<file path="src/rtl/regdump.sv">
// regdump: walks a contiguous, inclusive range of register-file addresses and
// streams each (index, value) pair out over a valid/ready interface, then pulses done.
module regdump #(
  parameter int unsigned AW = 5,
  parameter int unsigned DW = 32
) (
  input  logic          clk,
  input  logic          reset,
  input  logic          start,
  input  logic [AW-1:0] first,
  input  logic [AW-1:0] last,
  output logic [AW-1:0] rd_addr,
  input  logic [DW-1:0] rd_data,
  output logic          out_valid,
  input  logic          out_ready,
  output logic [AW-1:0] out_addr,
  output logic [DW-1:0] out_data,
  output logic          busy,
  output logic          done
);

  typedef enum logic [1:0] {StIdle, StRead, StSend, StFin} state_e;

  state_e        state_q, state_d;
  logic [AW-1:0] cur_q, cur_d;
  logic [AW-1:0] end_q, end_d;
  logic [AW-1:0] out_addr_q, out_addr_d;
  logic [DW-1:0] out_data_q, out_data_d;

  // State and beat registers; reset clears everything without waiting for a clock edge.
  always_ff @(posedge clk or posedge reset) begin
    if (reset) begin
      state_q    <= StIdle;
      cur_q      <= '0;
      end_q      <= '0;
      out_addr_q <= '0;
      out_data_q <= '0;
    end else begin
      state_q    <= state_d;
      cur_q      <= cur_d;
      end_q      <= end_d;
      out_addr_q <= out_addr_d;
      out_data_q <= out_data_d;
    end
  end

  // Next-state: capture the range on start, fetch one register, hold it until accepted.
  always_comb begin
    state_d    = state_q;
    cur_d      = cur_q;
    end_d      = end_q;
    out_addr_d = out_addr_q;
    out_data_d = out_data_q;
    unique case (state_q)
      StIdle: begin
        if (start) begin
          cur_d   = first;
          end_d   = last;
          // An inverted range completes immediately with no beats.
          state_d = (first <= last) ? StRead : StFin;
        end
      end
      StRead: begin
        out_addr_d = cur_q;
        out_data_d = rd_data;
        state_d    = StSend;
      end
      StSend: begin
        if (out_ready) begin
          // Equality stop keeps cur from ever wrapping at the top of the address space.
          if (cur_q == end_q) begin
            state_d = StFin;
          end else begin
            cur_d   = cur_q + AW'(1);
            state_d = StRead;
          end
        end
      end
      StFin: begin
        state_d = StIdle;
      end
      default: begin
        state_d = StIdle;
      end
    endcase
  end

  // Outputs are pure functions of the registered state.
  always_comb begin
    busy      = (state_q != StIdle);
    out_valid = (state_q == StSend);
    done      = (state_q == StFin);
    rd_addr   = (state_q == StIdle) ? '0 : cur_q;
    out_addr  = out_addr_q;
    out_data  = out_data_q;
  end

endmodule

</file>
<file path="config.mk">
export PLATFORM = asap7
export DESIGN_NAME = regdump
export DESIGN_NICKNAME = d
export VERILOG_FILES = /design/src/rtl/regdump.sv
export SDC_FILE = /design/constraint.sdc
export NUM_CORES = 1
export LEC_CHECK = 0
export ABC_AREA = 0
export BUFFER_PORTS_ARGS = -buffer_cell BUFx2_ASAP7_75t_R
export CORE_MARGIN = 3
export CORE_UTILIZATION = 40
export CORNER = BC
export CTS_BUF_LIST = BUFx4_ASAP7_75t_R BUFx8_ASAP7_75t_R BUFx16f_ASAP7_75t_R
export DETAILED_ROUTE_END_ITERATION = 8
export MAX_ROUTING_LAYER = M5
export PLACE_DENSITY = 0.72
export REMOVE_ABC_BUFFERS = 1
export SYNTH_ARGS = -nofsm -noshare
export SYNTH_HDL_FRONTEND = slang
export SYNTH_SLANG_ARGS = --single-unit
</file>
<file path="constraint.sdc">
# times in ps, capacitances in fF
create_clock -name clk -period 260 [get_ports clk]
set_clock_uncertainty 10 [all_clocks]
set_input_delay 13 -clock clk [delete_from_list [all_inputs] [get_ports clk]]
set_output_delay 13 -clock clk [all_outputs]
set_load 3 [all_outputs]
</file>
; ---- Word-level counts from Yosys, hierarchy flattened
; Cells that the tools add are included.
[classes]
n_addsub = 1
reduce_logical = 6
n_mux = 10
order_cmp = 1
eq_ne = 7
[ops]
columns = op, n
row1 = 5-bit two-way mux, 4
row2 = 5-bit one-hot mux with 2 select lines, 1
row3 = 2-bit two-way mux, 4
row4 = 2-bit one-hot mux with 4 select lines, 1
row5 = "5-bit by 1-bit adder with 5-bit output, second input constant", 1
row6 = 5-bit equality test, 1
row7 = 5-bit less-or-equal comparator, 1
row8 = "2-bit equality test, second input constant", 2
row9 = "2-bit inequality test, second input constant", 2
row10 = 2-bit AND reduction, 2
row11 = 4-bit AND reduction, 1
row12 = 2-bit nonzero test, 2
row13 = "2-bit by 1-bit equality test with 1-bit output, second input constant", 1
row14 = 2-bit zero test, 1
row15 = "2-bit by 1-bit inequality test with 1-bit output, second input constant", 1
[totals]
ff_bits = 49
out_inout_bits = 45

; ---- Depth between registers and ports, before layout
; Gate-level depths: netlist of the first run.
[logic_depth]
ltp_word = 4
ltp_mapped = 6

; ---- Least setup slack after synthesis of the first run
; OpenSTA, ideal clock, no wires.
[synth_path]
path_kind = register to register
from = register state_q[1]
to = register cur_q[0]
stages_incl_launch_ff = 7
setup_ps = 5.9
required_ps = 244.1
t_arrival_ps = 175.3
setup_slack_ps = 68.8
n_path_buf = 0
path_cell_list = DFFASRHQNx1 INVx4 NAND2x2 INVx5 AND5x2 OR4x1 OA211x2
[synth_via]
elab_chain_len = 3
elab_cells_between_ends = 8
classes_between = eq/ne (4) / mux (1) / reduce/logical (3)
[synth_lines]
columns = element, line
row1 = from (decl), 24  ; state_e state_q, state_d;
row2 = from (signal assigned), 33  ; state_q <= StIdle;
row3 = from (signal assigned), 39  ; state_q <= state_d;
row4 = 2-bit equality test (*), -
row5 = via out_valid, 14  ; output logic out_valid,
row6 = "2-bit inequality test (no line), or another cell as far along", -
row7 = 4-bit AND reduction (no line), -
row8 = to (signal assigned), 40  ; cur_q <= cur_d;
row9 = to (decl), 25  ; logic [AW-1:0] cur_q, cur_d;
; Mark *: on every way through the listed nets, which the timed path passes. The rest lies on a longest branch.
; A chain may end at the register's enable or synchronous reset.

; ---- Worst setup path after layout of the first run
[layout_path]
from = register state_q[0]
to = output port rd_addr[0]
[layout_via]
elab_chain_len = 2
[layout_lines]
columns = element, line
row1 = 2-bit zero test, 93  ; rd_addr = (state_q == StIdle) ? '0 : cur_q;
row2 = 5-bit two-way mux, 93
row3 = to (decl), 12  ; output logic [AW-1:0] rd_addr,
; Every way passes these cells.

==> impl_metrics.tcl, run 1 <==
set metrics [dict create \
    core_um2 87.2 \
    min_path_type "input pin to asynchronous set/reset pin" \
    cts_inserted_buffers 5 \
    grt_pass1_wl_um 1660 \
    place_area_um2 46.5 \
    crit_family "flip-flops" \
    slew_violations 0 \
    drtPass1Iterations 4 \
    gp_congestion 0.563 \
    ys_seq_elements 49 \
    synthDistinctLibCells 26 \
    cp_data_required_time_ps 237 \
    diodes 0 \
    dieArea_um2 242 \
    tightest_slew_ps 111 \
    hold_slack_ps 0.314 \
    final_cell_mix "BUFx2 (211), INVx1 (58), DFFASRHQNx1 (49), TIEHIx1 (49), AO21x1 (48)" \
    nets 569 \
    die_height_um 15.6 \
    yosys_warnings 1 \
    syn_avg_cell_area_um2 0.137 \
    ir_drop_mv 8.83 \
    wl_um 1100 \
    wl_m4_um 142 \
    fin_crit_sh_pct 87.2 \
    leakage_nw 26.3 \
    slowest_stage "DFFASRHQNx1" \
    start_util_pct 42.0 \
    die_x_um 15.6 \
    cap_violations 0 \
    finalSetupViolCount 0 \
    crit_path_end_kind "output pin" \
    cts_tree "done" \
    io_buffers 90 \
    fmax_mhz 4410 \
    slew_headroom_pct 65.3 \
    dpl.hpwl_um 769 \
    cts_root_buf "BUFx4" \
    rsz0062_at_grt "false" \
    outcome "completed" \
    num_rows 34 \
    ios 91 \
    crit_type "flop to output pin" \
    stdcell_area_um2 56.1 \
    syn_to_final_growth_pct 53.3 \
    h-tree-depth 2 \
    final_common_cell "BUFx2" \
    post_drt_wl_per_cell_um 1.85 \
    syn_area_um2 36.6 \
    clkTransAtPathRegs_ps 21 \
    cp_cell_sequence "AND2x2 -> INVx1 -> AND2x2 -> BUFx2" \
    clock_latency_ps 43 \
    overflow 0 \
    cts_sinks 49 \
    num_vias 3449 \
    synthCells 267 \
    grt_max_degree 50 \
    cts_resized 0 \
    clockBufferDepth 2 \
    drt_iter0_markers 72 \
    start_kind "flop" \
    hold_viol_final 0 \
    layout-drive-gt1-share_pct 54.2 \
    final.min_clock_period_ps 227 \
    total_power_mw 2.00 \
    wl_m2_um 398 \
    worst-path-buf-inv 2 \
    cp_data_arrival_time_ps 204 \
    wl_m3_um 495 \
    via_per_inst 5.83 \
    ys_seq_area_share_pct 50.7 \
    grt_use_total_pct 6.77 \
    nFillCells 476 \
    path_max_fanout 8 \
    utilization_pct 64.3 \
    power_density_mw_per_mm2 35600 \
    ant_nets 0 \
    cts_setup_buffers 0 \
    grt_pass1_vias 3129 \
    slowest_delay_ps 66 \
    crit_path_frequent_cell "AND2x2" \
    drc 0 \
]
[stage by stage]
stage | instances | setup slack, ps | TNS, ps
final | 592 | 33.4 | 0
after global routing | 592 | 26.8 | 0
after CTS | 573 | 33.1 | 0
after detailed placement | 463 | 61.9 | 0
after global placement | 463 | 64.4 | 0
after floorplan | 301 | -42.0 | -1556
[flip-flops by register name, indices dropped and copies added, names as in the netlist]
register,cells
state_q,2
out_addr,5
cur_q,5
end_q,5
out_data,32
[layer usage]
metal	global-route usage (%)	part of all wire, %	vias to the layer above
M1	-	-	1332
M6	-	0	0
M3	10.1	45	244
M7	-	0	-
M4	2.66	13	44
M5	1.68	5.3	0
M2	10.9	36	1829
[synthesized netlist by cell type (all sizes together)]
master      n  area share [%]
AO21       48              11
OAI22       1            0.40
AOI211      1            0.48
OA211       4             1.3
OAI21       1            0.32
AND5        1            0.80
BUF        14             2.9
AOI22       1            0.40
AND2        8             1.9
OA222       2            0.96
OR3         6             1.4
AND3        5             1.2
NOR2        7             1.7
INV        60             7.4
OA21       43              12
OR4         2            0.56
NAND2       7             1.8
AND4        1            0.28
DFFASRHQN  49              51
TIEHI       1            0.12
AO22        5             1.8
[power by group]
group / internal [mW] / leakage [nW] / switching [mW]
Sequential: 0.510 / 5.97 / 0.0809
Combinational: 0.648 / 19.8 / 0.605
Clock: 0.0604 / 0.587 / 0.0941
Total: 1.22 / 26.3 / 0.780
[logic make-up after synthesis]
| family | Yosys count | share of synthesized area (%) |
|---|---|---|
| AO/OA/AOI/OAI | 106 | 29.1 |
| buffers and inverters | 74 | 10.4 |
| flip-flops | 49 | 50.7 |
| other | 1 | 0.119 |
| AND/OR/NAND/NOR | 37 | 9.68 |
[worst reg2reg max path, delay by kind of cell, from the launching register on]
kind,cells,stage delay (ps)
DFF,1,66
buffers and inverters,3,64
AOI/OAI and AO/OA,2,60
[worst paths after layout]
kind                            slack (ps)  cells past startpoint        start           end
min in group clk                         1                      4     first[3]      cur_q[3]
worst min register to register          47                      3  out_addr[4]   out_addr[4]
worst min-delay path                   0.3                      4        reset  out_data[30]
worst max register to register          47                      5   state_q[0]  out_data[26]
max in group asynchronous              211                      4        reset   out_data[2]
worst max-delay path                    33                      4   state_q[0]    rd_addr[0]
[cell type report]
class	instances	area, um2	share of cell area [%]
Tap cell	68	1.98	3.53
Inverter	60	2.73	4.86
Clock inverter	2	0.175	0.312
Clock buffer	6	0.612	1.09
Multi-Input combinational cell	143	14.2	25.3
Tie cell	49	2.14	3.82
Timing Repair Buffer	215	15.7	28.0
Sequential cell	49	18.6	33.1
[timing repair]
action,4_1_cts,5_1_grt
hold buffers,102,19
endpoints found under the hold margin,93,54
endpoints found under the setup margin,0,0
Note: power is estimated with default switching activity, not from simulation.
==> inputs of run 2 (changes only) <==
Settings changed: PLACE_DENSITY 0.72 to 0.74.
Clock period 260 ps to 200 ps, I/O delays scaled along.
==> impl_metrics.tcl, run 2 (same netlist as run 1, synthesis figures left out) <==
set metrics [dict create \
    outcome "finished, violations left" \
    violations "negative setup slack" \
    place_area_um2 46.9 \
    cp_data_arrival_time_ps 226 \
    diodes 0 \
    rsz0062_at_grt "false" \
    die_height_um 15.6 \
    ir_drop_mv 13.5 \
    grt_use_total_pct 6.97 \
    io_buffers 90 \
    fmax_mhz 4870 \
    power_frac_comb_pct 63.7 \
    cap_violations 0 \
    syn_to_final_growth_pct 56.2 \
    crit_type "flop to flop" \
    via_per_inst 5.78 \
    wl_um 1140 \
    total_power_mw 2.61 \
    path_max_fanout 39 \
    internal_power_mw 1.59 \
    final_cell_mix "BUFx2 (215), INVx1 (57), DFFASRHQNx1 (49), TIEHIx1 (49), AO21x1 (48)" \
    slew_headroom_pct 65.4 \
    slew_violations 0 \
    crit_end "out_data[2]" \
    grt_max_degree 50 \
    p_clk_share_pct 7.8 \
    clockBufferDepth 2 \
    start_kind "flop" \
    p_switching_mw 1.02 \
    largest_register_ffs 32 \
    drt_iter0_markers 69 \
    nFillCells 455 \
    finalSetupViolCount 8 \
    fin_crit_sh_pct 103 \
    pwr-share-seq_pct 28.5 \
    worst_r2r_endpoint "out_data[2]" \
    num_rows 34 \
    grt_pass1_wl_um 1700 \
    cts_root_buf "BUFx4" \
    setup_ws_ps -5.21 \
    r2r_start "state_q[1]" \
    ff_latch_area_um2 18.6 \
    gp_congestion 0.543 \
    cp_cell_sequence "BUFx3 -> BUFx6f -> NAND2x1 -> BUFx10 -> OA21x2 -> BUFx2" \
    hold_slack_ps 2.80 \
    slowest_delay_ps 45 \
    utilization_pct 65.6 \
    stdcell_area_um2 57.2 \
    grt_pass1_vias 3157 \
    post_drt_wl_per_cell_um 1.89 \
    ant_nets 0 \
    setup_tns_ps -25.2 \
    final.min_clock_period_ps 205 \
    core_um2 87.2 \
    layout-drive-gt1-share_pct 55.2 \
    drc 0 \
    drtPass1Iterations 2 \
    rrSetupSlack_ps -5 \
    h-tree-depth 2 \
    cp_data_required_time_ps 221 \
    cts_tree "done" \
    critPathLaunch "state_q[1]" \
    swShare_pct 39.1 \
    start_util_pct 42.0 \
    tightest_slew_ps 111 \
    crit_path_end_kind "flop" \
    final_common_cell "BUFx2" \
    dieArea_um2 242 \
    dpl.hpwl_um 779 \
    cts_inserted_buffers 5 \
    clkTransAtPathRegs_ps 23 \
    slowest_stage "DFFASRHQNx1" \
    ios 91 \
    multi_input_area_um2 14.2 \
    leakage_nw 27.3 \
    die_x_um 15.6 \
    num_vias 3480 \
    nets 579 \
    overflow 0 \
    reg2reg_depth 6 \
    clock_latency_ps 44 \
    min_path_type "input pin to flop" \
    cts_sinks 49 \
    power_density_mw_per_mm2 45600 \
    hold_viol_final 0 \
]
## run 2: cell types whose count changed in the layout (fill, tap and decap cells not counted)
cell,before,now
BUFx6f,0,2
BUFx10,0,1
INVx2,0,1
BUFx3,4,7
INVx1,58,57
BUFx2,211,215
## run 2: what timing repair did
action,CTS,global route
hold buffers,101,24
gates resized for setup,0,6
endpoints found under the setup margin,6,25
setup buffers,2,1
endpoints found under the hold margin,93,69
## run 2: worst min path at each step
| stage | from | endpoint | slack (ps) | cells past startpoint |
|---|---|---|---|---|
| final | rd_data[14] | out_data[14] | 3 | 5 |
| after CTS | first[3] | cur_q[3] | -17 | 3 |
| after global placement | rd_data[7] | out_data[7] | 17 | 2 |
| after global routing | rd_data[14] | out_data[14] | 2 | 5 |
| after floorplan | last[4] | end_q[4] | 5 | 1 |
| after detailed placement | rd_data[16] | out_data[16] | 17 | 2 |
## run 2: power groups by stage
stage	sequential, mW	clock (mW)	combinational, mW
floorplan	0.803	0	1.02
global placement	0.771	0	1.42
detailed placement	0.773	0	1.43
CTS	0.744	0.209	1.64
global route	0.753	0.216	1.74
finish	0.744	0.203	1.66
## run 2: critical path, delay by kind of cell, from the launching register on
kind / cells / cell delay [ps]
buffers and inverters: 4 / 77
flip-flops: 1 / 45
AO/OA/AOI/OAI: 1 / 24
AND/OR/NAND/NOR: 1 / 19
## run 2: per-stage QoR
| stage | instances | setup slack, ps |
|---|---|---|
| floorplan | 301 | -102 |
| global placement | 466 | 11.7 |
| detailed placement | 466 | 7.85 |
| CTS | 577 | 2.71 |
| global route | 602 | 1.04 |
| finish | 602 | -5.21 |
## run 2: area by class of cell
cell class | instances | area share (%)
Multi-Input combinational cell | 143 | 24.8
Clock inverter | 2 | 0.306
Clock buffer | 6 | 1.07
Tap cell | 68 | 3.47
Sequential cell | 49 | 32.5
Tie cell | 49 | 3.75
Timing Repair Buffer | 225 | 29.3
Inverter | 60 | 4.79
## run 2: metal layers
metal  share of wire, %  vias to the layer above  global-route usage, %  routed length, um
M1                    -                     1352                      -                  -
M4                   12                       46                   2.52                133
M2                   36                     1840                   11.8                411
M7                    0                        -                      -                  0
M6                    0                        0                      -                  0
M5                  4.7                        0                   1.45                 53
M3                   47                      242                   10.3                535
==> inputs of run 3 (changes only) <==
Settings changed: CORE_UTILIZATION 40 to 47, PLACE_DENSITY 0.74 to 0.84.
==> impl_metrics.tcl, run 3 (same netlist as run 1, synthesis figures left out) <==
set metrics [dict create \
    fin_crit_sh_pct 97.4 \
    largest_register_ffs 32 \
    drtPass1Iterations 4 \
    worstHoldEndpoint "out_data[9]" \
    grt_pass1_vias 3238 \
    layout-drive-gt1-share_pct 55.3 \
    tightest_slew_ps 116 \
    ant_nets 0 \
    overflow 0 \
    clkTransAtPathRegs_ps 22 \
    leakage_nw 27.4 \
    fmax_mhz 5130 \
    grt_max_degree 50 \
    final_cell_mix "BUFx2 (215), INVx1 (57), DFFASRHQNx1 (49), TIEHIx1 (49), AO21x1 (48)" \
    cp_data_required_time_ps 220 \
    stdcell_area_um2 57.0 \
    die_x_um 14.8 \
    num_vias 3548 \
    wl_um 1190 \
    cts_tree "done" \
    grt_pass1_wl_um 1760 \
    dpl.hpwl_um 777 \
    io_buffers 90 \
    h-tree-depth 2 \
    slew_headroom_pct 63.7 \
    die_height_um 14.8 \
    cts_root_buf "BUFx4" \
    r2r_start "state_q[0]" \
    hold_viol_final 0 \
    slew_violations 0 \
    diodes 0 \
    cp_data_arrival_time_ps 215 \
    crit_type "flop to flop" \
    core_um2 73.2 \
    total_power_mw 2.67 \
    clock_latency_ps 44 \
    pre_cts_ws_ps 12.8 \
    ios 91 \
    rrSetupSlack_ps 5 \
    path_max_fanout 37 \
    holdPathStages 5 \
    setup_ws_ps 5.21 \
    worst_r2r_endpoint "out_data[31]" \
    nFillCells 319 \
    grt_use_total_pct 7.89 \
    crit_path_end_kind "flop" \
    utilization_pct 77.9 \
    via_per_inst 5.94 \
    drc 0 \
    syn_to_final_growth_pct 55.8 \
    cap_violations 0 \
    place_area_um2 46.9 \
    final.min_clock_period_ps 195 \
    num_rows 31 \
    gp_congestion 0.581 \
    final_common_cell "BUFx2" \
    setup_tns_ps 0 \
    reg2reg_depth 6 \
    start_util_pct 50.0 \
    hold_path.startpoint "rd_data[9]" \
    dpl.cell_count 462 \
    start_kind "flop" \
    cts_inserted_buffers 5 \
    min_path_type "input pin to flop" \
    finalSetupViolCount 0 \
    nets 580 \
    outcome "completed" \
    rsz0062_at_grt "false" \
    hold_slack_ps 3.57 \
    ir_drop_mv 12.2 \
    clockBufferDepth 2 \
    fin_cells 597 \
    power_density_mw_per_mm2 46800 \
    post_drt_wl_per_cell_um 1.99 \
    dieArea_um2 220 \
    drt_iter0_markers 68 \
    cts_sinks 49 \
]
run 3: cell types whose count changed in the layout (fill, tap and decap cells not counted):
cell,previous run,this run
BUFx10,1,0
BUFx5,0,1
BUFx3,7,8
run 3: per-layer routing:
layer | track usage [%] | vias to the layer above | routed length (um)
M1 | - | 1354 | -
M2 | 13.0 | 1873 | 420
M3 | 11.8 | 275 | 567
M4 | 2.79 | 46 | 141
M5 | 1.92 | 0 | 57
M6 | - | 0 | 0
M7 | - | - | 0
run 3: what timing repair did:
action / in CTS / in global routing
setup buffers: 2 / 0
gates resized for setup: 0 / 4
endpoints found under the hold margin: 93 / 60
endpoints found under the setup margin: 7 / 30
hold buffers: 102 / 23
run 3: layout make-up:
type                       count  area [um2]  share of cell area [%]
tap                           62        1.81                    3.17
clock inverter                 2       0.175                   0.307
timing repair buffer         226        16.8                    29.4
tie                           49        2.14                    3.76
inverter                      60        2.74                    4.81
multi-input combinational    143        14.2                    24.9
sequential                    49        18.6                    32.6
clock buffer                   6       0.612                    1.07
run 3: worst max-delay path: stages (launching register included):
cell	delay (ps)
DFFASRHQNx1	45
BUFx3	22
INVx1	12
BUFx5	27
AO21x1	22
OA21x2	16
BUFx2	12
run 3: worst max-delay path by stage:
stage	startpoint	to	slack, ps	depth (start not counted)
finish	state_q[0]	out_data[31]	5	6
floorplan	state_q[0]	out_addr[0]	-102	3
global placement	state_q[0]	out_data[16]	14	4
global route	state_q[0]	out_data[13]	0.9	6
detailed placement	state_q[0]	out_data[31]	13	4
CTS	state_q[1]	rd_addr[4]	2	4
run 3: power breakdown:
group	total, mW	internal (mW)	switching [mW]
Sequential	0.749	0.663	0.0856
Combinational	1.72	0.881	0.840
Clock	0.202	0.0786	0.123
Total	2.67	1.62	1.05
